<file path="config.mk">
export PLATFORM = asap7
export DESIGN_NAME = v_tile_result_router
export DESIGN_NICKNAME = d
export VERILOG_FILES = /design/src/rtl/v_tile_result_router.sv
export SDC_FILE = /design/constraint.sdc
export NUM_CORES = 1
export LEC_CHECK = 0
export BUFFER_PORTS_ARGS = -buffer_cell BUFx2_ASAP7_75t_R
export CAP_MARGIN = 40
export CELL_PAD_IN_SITES_DETAIL_PLACEMENT = 1
export CELL_PAD_IN_SITES_GLOBAL_PLACEMENT = 1
export CORE_MARGIN = 1
export CORE_UTILIZATION = 45
export CORNER = BC
export CTS_BUF_LIST = BUFx8_ASAP7_75t_R
export CTS_CLUSTER_SIZE = 28
export DETAILED_ROUTE_END_ITERATION = 12
export PLACE_DENSITY = 0.79
export SETUP_SLACK_MARGIN = 50.0
export SLEW_MARGIN = 20
export SYNTH_ARGS = -nofsm -noshare
export SYNTH_HDL_FRONTEND = slang
export SYNTH_HIERARCHICAL = 1
export SYNTH_MINIMUM_KEEP_SIZE = 0
export SYNTH_SLANG_ARGS = --single-unit
</file>
<file path="constraint.sdc">
# times in ps, capacitances in fF
create_clock -name clk -period 221 [get_ports clk]
set_input_delay 66.3 -clock clk [delete_from_list [all_inputs] [get_ports clk]]
set_output_delay 66.3 -clock clk [all_outputs]
set_load 2 [all_outputs]
</file>
<file path="src/rtl/v_tile_result_router.sv">
// Result router behind v_tile: buffers tagged result vectors in a FIFO and
// forwards each head entry to one, all or none of the neighbouring tiles.

module v_tile_result_router_port (
    input  logic clk,
    input  logic reset,
    input  logic start,
    input  logic target,
    input  logic ack,
    output logic en,
    output logic done_next
);
    logic done;

    // A non-targeted port counts as done from the start of the transfer.
    always_ff @(posedge clk or negedge reset) begin
        if (!reset) begin
            en   <= 1'b0;
            done <= 1'b0;
        end else if (start) begin
            en   <= target;
            done <= !target;
        end else if (en && ack) begin
            en   <= 1'b0;
            done <= 1'b1;
        end
    end

    assign done_next = done | (en & ack);
endmodule

module v_tile_result_router #(
    parameter int width      = 16,
    parameter int num_inputs = 4,
    parameter int depth      = 4,
    parameter int num_dests  = 4
) (
    input  logic                                clk,
    input  logic                                reset,
    input  logic [num_inputs-1:0][width-1:0]    adder_outputs,
    input  logic [3:0]                          dest_info,
    input  logic                                adder_ack,
    output logic                                res_rdy,
    output logic [num_inputs-1:0][width-1:0]    w_data_out,
    output logic [num_dests-1:0]                write_en,
    input  logic [num_dests-1:0]                write_rdy,
    input  logic [num_dests-1:0]                write_ack,
    output logic [$clog2(depth):0]              occupancy,
    output logic                                route_err
);
    localparam int AW = $clog2(depth);
    localparam int CW = AW + 1;

    typedef struct packed {
        logic [num_inputs-1:0][width-1:0] data;
        logic [3:0]                       tag;
    } entry_t;

    typedef enum logic [1:0] {IDLE, WAIT_RDY, SEND} state_t;

    entry_t                 mem [depth];
    entry_t                 head;
    logic [AW-1:0]          wr_ptr, rd_ptr;
    logic                   push, pop, empty;
    logic [1:0]             idx;
    logic                   head_bad, head_discard;
    logic [num_dests-1:0]   head_mask, tmask, done_next;
    logic                   load, start;
    state_t                 state, state_nxt;

    assign res_rdy = occupancy != CW'(depth);
    assign empty   = occupancy == '0;
    assign push    = adder_ack && res_rdy;
    assign head    = mem[rd_ptr];

    always_ff @(posedge clk) begin
        if (push) mem[wr_ptr] <= '{data: adder_outputs, tag: dest_info};
    end

    always_ff @(posedge clk or negedge reset) begin
        if (!reset) begin
            wr_ptr    <= '0;
            rd_ptr    <= '0;
            occupancy <= '0;
        end else begin
            if (push) wr_ptr <= wr_ptr + AW'(1);
            if (pop)  rd_ptr <= rd_ptr + AW'(1);
            case ({push, pop})
                2'b10:   occupancy <= occupancy + CW'(1);
                2'b01:   occupancy <= occupancy - CW'(1);
                default: ;
            endcase
        end
    end

    // Discard bit dominates; an out-of-range unicast index degrades to discard.
    assign idx          = head.tag[1:0];
    assign head_bad     = !head.tag[3] && !head.tag[2] && (int'(idx) >= num_dests);
    assign head_discard = head.tag[3] || head_bad;
    assign head_mask    = head.tag[2] ? '1 : (num_dests'(1) << idx);

    always_ff @(posedge clk or negedge reset) begin
        if (!reset) state <= IDLE;
        else        state <= state_nxt;
    end

    always_comb begin
        state_nxt = state;
        pop       = 1'b0;
        load      = 1'b0;
        start     = 1'b0;
        case (state)
            IDLE: if (!empty) begin
                load = 1'b1;
                if (head_discard) pop = 1'b1;
                else              state_nxt = WAIT_RDY;
            end
            WAIT_RDY: if ((write_rdy & tmask) == tmask) begin
                start     = 1'b1;
                state_nxt = SEND;
            end
            SEND: if (&done_next) begin
                pop       = 1'b1;
                state_nxt = IDLE;
            end
            default: state_nxt = IDLE;
        endcase
    end

    always_ff @(posedge clk or negedge reset) begin
        if (!reset) begin
            w_data_out <= '0;
            tmask      <= '0;
            route_err  <= 1'b0;
        end else if (load) begin
            w_data_out <= head.data;
            tmask      <= head_mask;
            if (head_bad) route_err <= 1'b1;
        end
    end

    for (genvar d = 0; d < num_dests; d++) begin : g_port
        v_tile_result_router_port u_port (
            .clk       (clk),
            .reset     (reset),
            .start     (start),
            .target    (tmask[d]),
            .ack       (write_ack[d]),
            .en        (write_en[d]),
            .done_next (done_next[d])
        );
    end
endmodule

</file>
==> results.json, run 1 <==
{
  "setup_viol": 36,
  "final_max_slew_viol_count": 0,
  "drive_gt1_frac": 0.489,
  "final_nets": 2212,
  "vias": 17300,
  "fin_util": 0.607,
  "path_delay_family": "flip-flops",
  "finalWorstSetupSlack_ps": -6.99,
  "crit_chain": "NAND2x2 -> OR2x6 -> BUFx6f",
  "cts.clk_slew.worst_paths_ps": 12,
  "syn_to_final_growth_pct": 33.0,
  "final_area_um2": 307,
  "relSlewSlack": 0.632,
  "max-vdd-ir-drop_mv": 18.2,
  "avgRoutedWirePerCell_um": 2.82,
  "ys_warn_count": 36,
  "avgSynthCellArea_um2": 0.134,
  "placementRows": 83,
  "die_h_um": 24.6,
  "die_width_um": 24.6,
  "numCtsBuffers": 42,
  "grt_pass1_wl_mm": 9.03,
  "period_share": 1.03,
  "ios": 152,
  "antenna_cells": 0,
  "cap_violations": 0,
  "clock_skew_ps": 4.50,
  "pwr-share-comb": 0.541,
  "tightestPinTransition_ps": 118,
  "clockBufferDepth": 3,
  "ant_nets": 0,
  "crit_type": "reg -> out",
  "vias_per_cell": 7.41,
  "cp.required_ps": 155,
  "critPathMaxStageDelay_ps": 50,
  "htree_num_levels": 2,
  "ys_top_cells_by_area": "DFFHQNx1 (34%), DFFASRHQNx1 (14%), NOR2x1 (10%), AO21x1 (7.5%), OA211x2 (6.9%)",
  "post-dp-hpwl_mm": 3.23,
  "min_path_type": "in -> async",
  "hold_violations": 0,
  "worstPathArrival_ps": 162,
  "grt_pass1_vias": 16200,
  "cts_root_buffer": "BUFx8",
  "cts_sinks": 357,
  "drc": 0,
  "drt-total-wl_mm": 6.57,
  "synth-compound-area-share": 0.222,
  "path_buf_inv": 1,
  "grt_usage": 0.118,
  "yosysTopAreaCellShare": 0.344,
  "power_switching_w": 0.00612,
  "synth-simple-area-share": 0.192,
  "die-area_um2": 608,
  "violations": "setup timing",
  "drtIter0Drc": 432,
  "end_kind": "output port",
  "place_area_um2": 249,
  "async_flop_share": 0.238,
  "grt_start_max_net_pins": 47,
  "clk_latency_ps": 65,
  "syn_inst": 1717,
  "period_needed_ps": 228,
  "critPathLaunchType": "flip-flop",
  "leakage_nw": 201,
  "synth-main-ff-cell": "DFFHQNx1",
  "mostFrequentLayoutCells": "DFFHQNx1 (272), NOR2x2 (262), INVx1 (226)",
  "yosysSeqAreaShare": 0.483,
  "critical-path-slowest-cell": "DFFASRHQNx1",
  "first_pass_iters": 4,
  "synth_xor_area_frac": 0.00486,
  "status": "finished, violations left",
  "grt_overflow": 0,
  "cp_max_fo": 2,
  "final_cells": 2332,
  "switching_share": 0.352,
  "yosysUniqueCellTypes": 32,
  "seq_power_share": 0.345,
  "fp.coreArea_um2": 506,
  "cts_tree": "done",
  "final_common_cell": "DFFHQNx1",
  "io_buffer_count": 150,
  "yosys.area.top_type": "DFFHQNx1",
  "p_int_w": 0.0113,
  "power_frac_clock": 0.114,
  "dp.cells": 2058,
  "whs_ps": 4.11,
  "initial_utilization": 0.456,
  "rsz0062_at_grt": "true",
  "synth_seq_cells": 357,
  "power_density_mw_per_mm2": 56700,
  "yosys.area_share.adder": 0,
  "routabilityCongestion": 0.533,
  "synth_comb_area_leader": "compound AO/OA/AOI/OAI gates",
  "fmax_ghz": 4.39,
  "netlist_area_um2": 231
}
[per-stage QoR]
step	setup slack [ps]	power (W)	TNS, ps
after floorplan	18.8	0.0118	0
after CTS	-8.71	0.0165	-10.9
after detailed placement	-3.60	0.0125	-5.26
after global routing	-12.9	0.0179	-191
final	-6.99	0.0174	-57.5
after global placement	-0.790	0.0124	-0.790
[Yosys cell counts (22+ instances only)]
cell and number:
AO21x2 84, OR3x1 68, BUFx2 69, OA211x2 136, BUFx6f 22, OA21x2 70, INVx1 212, DFFASRHQNx1 85
DFFHQNx1 272, NOR2x1 276, AO21x1 199, NAND2x1 142
[cell type report]
cell class	instances	area, µm²
well taps	166	4.84
clock buffers	52	9.10
tie cells	86	3.76
flip-flops and latches	357	112
inverters	216	9.74
fillers	3347	199
repair buffers	402	52.4
clock inverters	25	1.17
multi-input cells	1028	114
[power by group through the flow]
stage	logic, W	registers, W	clock network, W
final	0.00941	0.00600	0.00198
after floorplan	0.00611	0.00569	0
after global placement	0.00660	0.00576	0
after CTS	0.00865	0.00587	0.00199
after global routing	0.00973	0.00606	0.00206
after detailed placement	0.00670	0.00578	0
[per-layer routing]
metal | wire (µm) | up-vias | track usage
M3 | 3340 | 1001 | 0.247
M1 | - | 6322 | -
M5 | 201 | 0 | 0.0251
M6 | 0 | 0 | 0
M4 | 619 | 174 | 0.0293
M2 | 2410 | 9775 | 0.272
M7 | 0 | - | 0
[what timing repair did]
action                                  4_1_cts  5_1_grt
endpoints found under the setup margin      412      418
gates cloned                                 62       15
resized for setup                           437      150
hold buffers                                  0        0
setup buffers                                91       29
pin swaps                                    32       32
[sequential cells by signal, indices dropped and copies added (netlist names)]
signal              count
mem                   272
occupancy               3
tmask                   4
wr_ptr                  2
g_port.u_port/done      4
state                   2
g_port.u_port/en        4
rd_ptr                  2
w_data_out             64
[worst register-to-register path, delay by kind of cell, from the launching register on]
| kind | cells | stage delay [ps] |
|---|---|---|
| AND/OR/NAND/NOR | 5 | 89 |
| AO/OA/AOI/OAI | 1 | 18 |
| flip-flops | 1 | 50 |
| buffers and inverters | 4 | 64 |
[path summary, 6_finish.rpt]
check,cells after the start,endpoint,slack [ps],start
worst max-delay path,3,res_rdy,-7,occupancy[1]$_DFFE_PN0P_
worst min-delay path,1,w_data_out[26]$_DFFE_PN0P_,4,reset
worst max register to register,10,mem[0][60]$_DFFE_PP_,-5,occupancy[1]$_DFFE_PN0P_
worst min register to register,1,tmask[2]$_DFFE_PN0P_,48,tmask[2]$_DFFE_PN0P_
max in group asynchronous,2,w_data_out[59]$_DFFE_PN0P_,162,reset
min in group clk,2,mem[3][32]$_DFFE_PP_,17,adder_outputs[28]
[kinds of logic (layout without fill, tap and decap cells)]
family,count (synthesis),count (layout)
buffers and inverters,336,695
other,6,86
and+or+nand+nor,505,515
DFF,357,357
xor gates and xnor gates,7,7
AOI/OAI and AO/OA,506,506
Note: power is estimated with default switching activity, not from simulation.
==> run 2, diff against run 1 <==
--- a/config.mk
+++ b/config.mk
@@ -17,6 +17,7 @@
 export DETAILED_ROUTE_END_ITERATION = 12
 export PLACE_DENSITY = 0.79
 export SETUP_SLACK_MARGIN = 50.0
+export SKIP_LAST_GASP = 1
 export SLEW_MARGIN = 20
 export SYNTH_ARGS = -nofsm -noshare
 export SYNTH_HDL_FRONTEND = slang
==> run 2 against run 1 <==
- the flow still finishes with violations (setup timing)
- count of clock-buffer cells in the layout stayed put
- core utilization fell by 0.29 points
- cell area fell by 0.47%
- clock skew rose by 0.33 ps
- global-route usage shrank 0.084 points
- die area is the same
- first-iteration DRC count shrank 6.9%
- flip-flop and latch count unchanged
- register-to-register slack better by 2 ps
- critical path type unchanged
- highest routed layer unchanged
==> results.json, run 2 (synthesis results as in run 1) <==
{
  "status": "finished, violations left",
  "violations": "setup timing",
  "drc": 0,
  "cp.required_ps": 155,
  "final_area_um2": 306,
  "htree_num_levels": 2,
  "ctsHoldBuffers": 0,
  "drt-m2-wl_mm": 2.41,
  "dp.cells": 2058,
  "grt_start_max_net_pins": 47,
  "routabilityCongestion": 0.533,
  "final_max_slew_viol_count": 0,
  "cp_max_fo": 2,
  "drive_gt1_frac": 0.482,
  "clockBufferDepth": 3,
  "cts_sinks": 357,
  "path_buf_inv": 1,
  "die_width_um": 24.6,
  "placementRows": 83,
  "clk_latency_ps": 65,
  "vias": 17200,
  "clock_skew_ps": 4.84,
  "fillCellCount": 3361,
  "numCtsBuffers": 42,
  "ant_nets": 0,
  "initial_utilization": 0.456,
  "period_needed_ps": 226,
  "end_kind": "output port",
  "reg2reg_slack_ps": -3,
  "critPathLaunchType": "flip-flop",
  "vias_per_cell": 7.40,
  "first_pass_iters": 4,
  "crit_type": "reg -> out",
  "grt_pass1_wl_mm": 8.97,
  "crit_chain": "NAND2x2 -> OR2x6 -> BUFx6f",
  "route.m4.wl_um": 629,
  "rr_worst_depth": 9,
  "place_area_um2": 249,
  "hold_violations": 0,
  "tightestPinTransition_ps": 114,
  "critPathMaxStageDelay_ps": 49,
  "dr_wl_m3_mm": 3.30,
  "syn_to_final_growth_pct": 32.4,
  "fin_util": 0.604,
  "relSlewSlack": 0.645,
  "grt_overflow": 0,
  "place_ws_ps": -3.60,
  "grt_pass1_vias": 16000,
  "critical-path-slowest-cell": "DFFASRHQNx1",
  "die-area_um2": 608,
  "period_share": 1.02,
  "setup_viol": 23,
  "largest_reg_flops": 272,
  "fp.coreArea_um2": 506,
  "worstPathArrival_ps": 160,
  "reg2reg_to": "mem[2][36]$_DFFE_PP_",
  "mostFrequentLayoutCells": "DFFHQNx1 (272), NOR2x2 (249), INVx1 (226)",
  "rsz0062_at_grt": "true",
  "finalWorstSetupSlack_ps": -5.39,
  "path_delay_family": "flip-flops",
  "max-vdd-ir-drop_mv": 17.3,
  "cts_tree": "done",
  "avgRoutedWirePerCell_um": 2.81,
  "cap_violations": 0,
  "drtIter0Drc": 402,
  "min_path_type": "in -> async",
  "antenna_cells": 0,
  "leakage_nw": 200,
  "die_h_um": 24.6,
  "final_nets": 2209,
  "top_layer_used": "M5",
  "regMostFlops": "mem",
  "reg2reg_from": "occupancy[1]$_DFFE_PN0P_",
  "drt-total-wl_mm": 6.54,
  "fmax_ghz": 4.42,
  "largest_registers": "mem (272), w_data_out (64)",
  "ios": 152,
  "grt_usage": 0.117,
  "post-dp-hpwl_mm": 3.23,
  "cts.clk_slew.worst_paths_ps": 12,
  "final_cells": 2329,
  "cts_root_buffer": "BUFx8",
  "final_common_cell": "DFFHQNx1",
  "power_density_mw_per_mm2": 56600,
  "io_buffer_count": 150
}
[run 2: timing repair]
action / in CTS / in global routing
endpoints found under the setup margin: 412 / 418
gates resized for setup: 383 / 184
gates cloned: 62 / 14
setup buffers: 91 / 27
pin swaps: 31 / 34
[run 2: cell type report]
cell class / count / area, µm² / area share
clock buffer: 52 / 9.10 / 0.0298
clock inverter: 25 / 1.17 / 0.00382
inverter: 216 / 9.74 / 0.0319
tap: 166 / 4.84 / 0.0158
sequential: 357 / 112 / 0.365
timing repair buffer: 399 / 51.7 / 0.169
tie: 86 / 3.76 / 0.0123
multi-input combinational: 1028 / 114 / 0.372
[run 2: where the power goes]
part           internal (W)  switching, W  total [W]
registers           0.00474       0.00124    0.00598
logic               0.00538       0.00394    0.00932
clock network       0.00109      0.000901    0.00199
[run 2: per-layer routing]
layer	vias up	global-route usage
M3	987	0.245
M4	165	0.0288
M1	6316	-
M5	0	0.0235
M6	0	0
M2	9776	0.273
M7	-	0
[run 2: per-stage QoR]
stage	hold WS (ps)	TNS, ps	total power [W]
final	4.10	-41.1	0.0173
after global routing	0.350	-261	0.0178
after CTS	0.885	-10.9	0.0163
after detailed placement	44.6	-5.26	0.0125
after global placement	44.8	-0.790	0.0124
after floorplan	40.3	0	0.0118
[run 2: worst max-delay path by stage]
| stage | startpoint | to | depth (start not counted) |
|---|---|---|---|
| after floorplan | occupancy[1]$_DFFE_PN0P_ | mem[0][27]$_DFFE_PP_ | 8 |
| after global placement | write_ack[2] | rd_ptr[0]$_DFFE_PN0P_ | 7 |
| after detailed placement | write_ack[2] | rd_ptr[0]$_DFFE_PN0P_ | 7 |
| after CTS | occupancy[1]$_DFFE_PN0P_ | res_rdy | 3 |
| after global routing | occupancy[1]$_DFFE_PN0P_ | res_rdy | 3 |
| final | occupancy[1]$_DFFE_PN0P_ | res_rdy | 3 |
==> run 3, diff against run 2 <==
--- a/config.mk
+++ b/config.mk
@@ -9,13 +9,14 @@
 export CAP_MARGIN = 40
 export CELL_PAD_IN_SITES_DETAIL_PLACEMENT = 1
 export CELL_PAD_IN_SITES_GLOBAL_PLACEMENT = 1
+export CORE_ASPECT_RATIO = 0.9
 export CORE_MARGIN = 1
-export CORE_UTILIZATION = 45
+export CORE_UTILIZATION = 40
 export CORNER = BC
 export CTS_BUF_LIST = BUFx8_ASAP7_75t_R
 export CTS_CLUSTER_SIZE = 28
 export DETAILED_ROUTE_END_ITERATION = 12
-export PLACE_DENSITY = 0.79
+export PLACE_DENSITY = 0.72
 export SETUP_SLACK_MARGIN = 50.0
 export SKIP_LAST_GASP = 1
 export SLEW_MARGIN = 20
==> run 3 against run 2 <==
- final cell count is 1.9% higher
- combinational power fell by 1%
- highest routed layer unchanged
- global-route usage down 1.4 points
- the flow still finishes with violations (setup timing)
- setup slack worse by 4.7 ps
- critical path depth grew 8
- count of clock-buffer cells in the layout decreased by 1
- core utilization decreased by 6.8 points
==> results.json, run 3 (synthesis results as in run 1) <==
{
  "power_density_mw_per_mm2": 55800,
  "die-area_um2": 677,
  "drive_gt1_frac": 0.474,
  "reg2reg_from": "occupancy[1]$_DFFE_PN0P_",
  "rr_worst_depth": 11,
  "place_area_um2": 251,
  "largest_reg_flops": 272,
  "min_path_type": "in -> async",
  "final_common_cell": "DFFHQNx1",
  "regMostFlops": "mem",
  "leakage_nw": 200,
  "critPathLaunchType": "flip-flop",
  "avgRoutedWirePerCell_um": 2.68,
  "final_area_um2": 307,
  "ant_nets": 0,
  "relSlewSlack": 0.581,
  "cts_tree": "done",
  "period_share": 1.05,
  "dp.cells": 2108,
  "setup_viol": 58,
  "rsz0062_at_grt": "true",
  "final_max_slew_viol_count": 0,
  "initial_utilization": 0.403,
  "hold_violations": 0,
  "die_h_um": 24.8,
  "vias": 17000,
  "clock_skew_ps": 4.43,
  "clk_latency_ps": 65,
  "crit_type": "reg -> reg",
  "numCtsBuffers": 43,
  "fmax_ghz": 4.33,
  "grt_pass1_vias": 15500,
  "final_cells": 2374,
  "first_pass_iters": 4,
  "end_kind": "flip-flop",
  "pwr-share-comb": 0.538,
  "post-dp-hpwl_mm": 3.28,
  "p_int_w": 0.0112,
  "worstPathArrival_ps": 286,
  "final_nets": 2210,
  "period_needed_ps": 231,
  "power_frac_clock": 0.115,
  "reg2reg_to": "mem[1][1]$_DFFE_PP_",
  "drt-total-wl_mm": 6.37,
  "placementRows": 84,
  "vias_per_cell": 7.18,
  "reg2reg_slack_ps": -10,
  "cp.required_ps": 276,
  "cts_sinks": 357,
  "routabilityCongestion": 0.536,
  "cp_max_fo": 7,
  "setup_tns_ps": -199,
  "mostFrequentLayoutCells": "DFFHQNx1 (272), NOR2x2 (224), INVx1 (219)",
  "status": "finished, violations left",
  "max-vdd-ir-drop_mv": 13.3,
  "cap_violations": 0,
  "power_switching_w": 0.00594,
  "cts.clk_slew.worst_paths_ps": 12,
  "htree_num_levels": 2,
  "tightestPinTransition_ps": 134,
  "violations": "setup timing",
  "largest_registers": "mem (272), w_data_out (64)",
  "switching_share": 0.347,
  "finalWorstSetupSlack_ps": -10.1,
  "drtIter0Drc": 299,
  "syn_to_final_growth_pct": 33.0,
  "grt_overflow": 0,
  "seq_power_share": 0.347,
  "antenna_cells": 0,
  "cts_root_buffer": "BUFx8",
  "fp.coreArea_um2": 573,
  "grt_pass1_wl_mm": 8.70,
  "io_buffer_count": 150,
  "grt_start_max_net_pins": 58,
  "ios": 152,
  "clockBufferDepth": 3,
  "drc": 0,
  "die_width_um": 27.3,
  "grt_usage": 0.103,
  "startpoint": "occupancy[1]$_DFFE_PN0P_"
}
[run 3: cell type report]
cell class              count  area [µm²]
fillers                  3644         266
multi-input cells        1028         112
flip-flops and latches    357         112
repair buffers            399        53.3
inverters                 216        9.84
clock buffers              51        8.92
well taps                 211        6.15
tie cells                  86        3.76
clock inverters            26        1.25
[run 3: power groups by stage]
stage,clock network [W],registers [W],logic (W)
6_report,0.00197,0.00595,0.00920
5_1_grt,0.00206,0.00602,0.00955
4_1_cts,0.00198,0.00581,0.00815
3_5_place_dp,0,0.00579,0.00675
3_3_place_gp,0,0.00577,0.00666
2_1_floorplan,0,0.00569,0.00611
[run 3: what timing repair did]
| action | in CTS | in global routing |
|---|---|---|
| setup buffers | 56 | 56 |
| setup endpoints to repair | 418 | 419 |
| hold buffers | 0 | 0 |
| resized for setup | 283 | 280 |
| pin swaps | 26 | 24 |
| gates cloned | 50 | 27 |
[run 3: how the worst max path moves through the flow]
stage / cells past startpoint / slack [ps] / end
2_1_floorplan: 8 / 19 / mem[0][27]$_DFFE_PP_
4_1_cts: 3 / -9 / res_rdy
3_3_place_gp: 7 / 0.02 / rd_ptr[0]$_DFFE_PN0P_
3_5_place_dp: 7 / -0.1 / rd_ptr[0]$_DFFE_PN0P_
6_report: 11 / -10 / mem[1][1]$_DFFE_PP_
5_1_grt: 3 / -16 / res_rdy
[run 3: through the flow]
| step | setup WS, ps | hold slack (ps) | total power (W) | util |
|---|---|---|---|---|
| detailed placement | -0.129 | 46.2 | 0.0125 | 0.438 |
| CTS | -8.91 | 13.0 | 0.0159 | 0.498 |
| global placement | 0.0182 | 45.0 | 0.0124 | 0.438 |
| floorplan | 18.8 | 40.3 | 0.0118 | - |
| global route | -15.9 | 12.4 | 0.0176 | 0.536 |
| finish | -10.1 | 15.0 | 0.0171 | 0.536 |
[run 3: critical path, cell delays in order (launching register included)]
cell,delay (ps)
DFFASRHQNx1,52
NAND2x2,11
BUFx3,15
BUFx6f,12
OAI21x1,14
NOR2x2,14
BUFx6f,20
AND2x6,24
BUFx6f,20
BUFx12f,14
NOR2x2,6
AO21x1,11
[run 3: layer usage]
| layer | vias to the layer above | track usage | routed length (µm) |
|---|---|---|---|
| M1 | 6318 | - | - |
| M2 | 9709 | 0.246 | 2510 |
| M7 | - | 0 | 0 |
| M3 | 853 | 0.206 | 3100 |
| M5 | 0 | 0.0229 | 174 |
| M6 | 0 | 0 | 0 |
| M4 | 163 | 0.0255 | 581 |
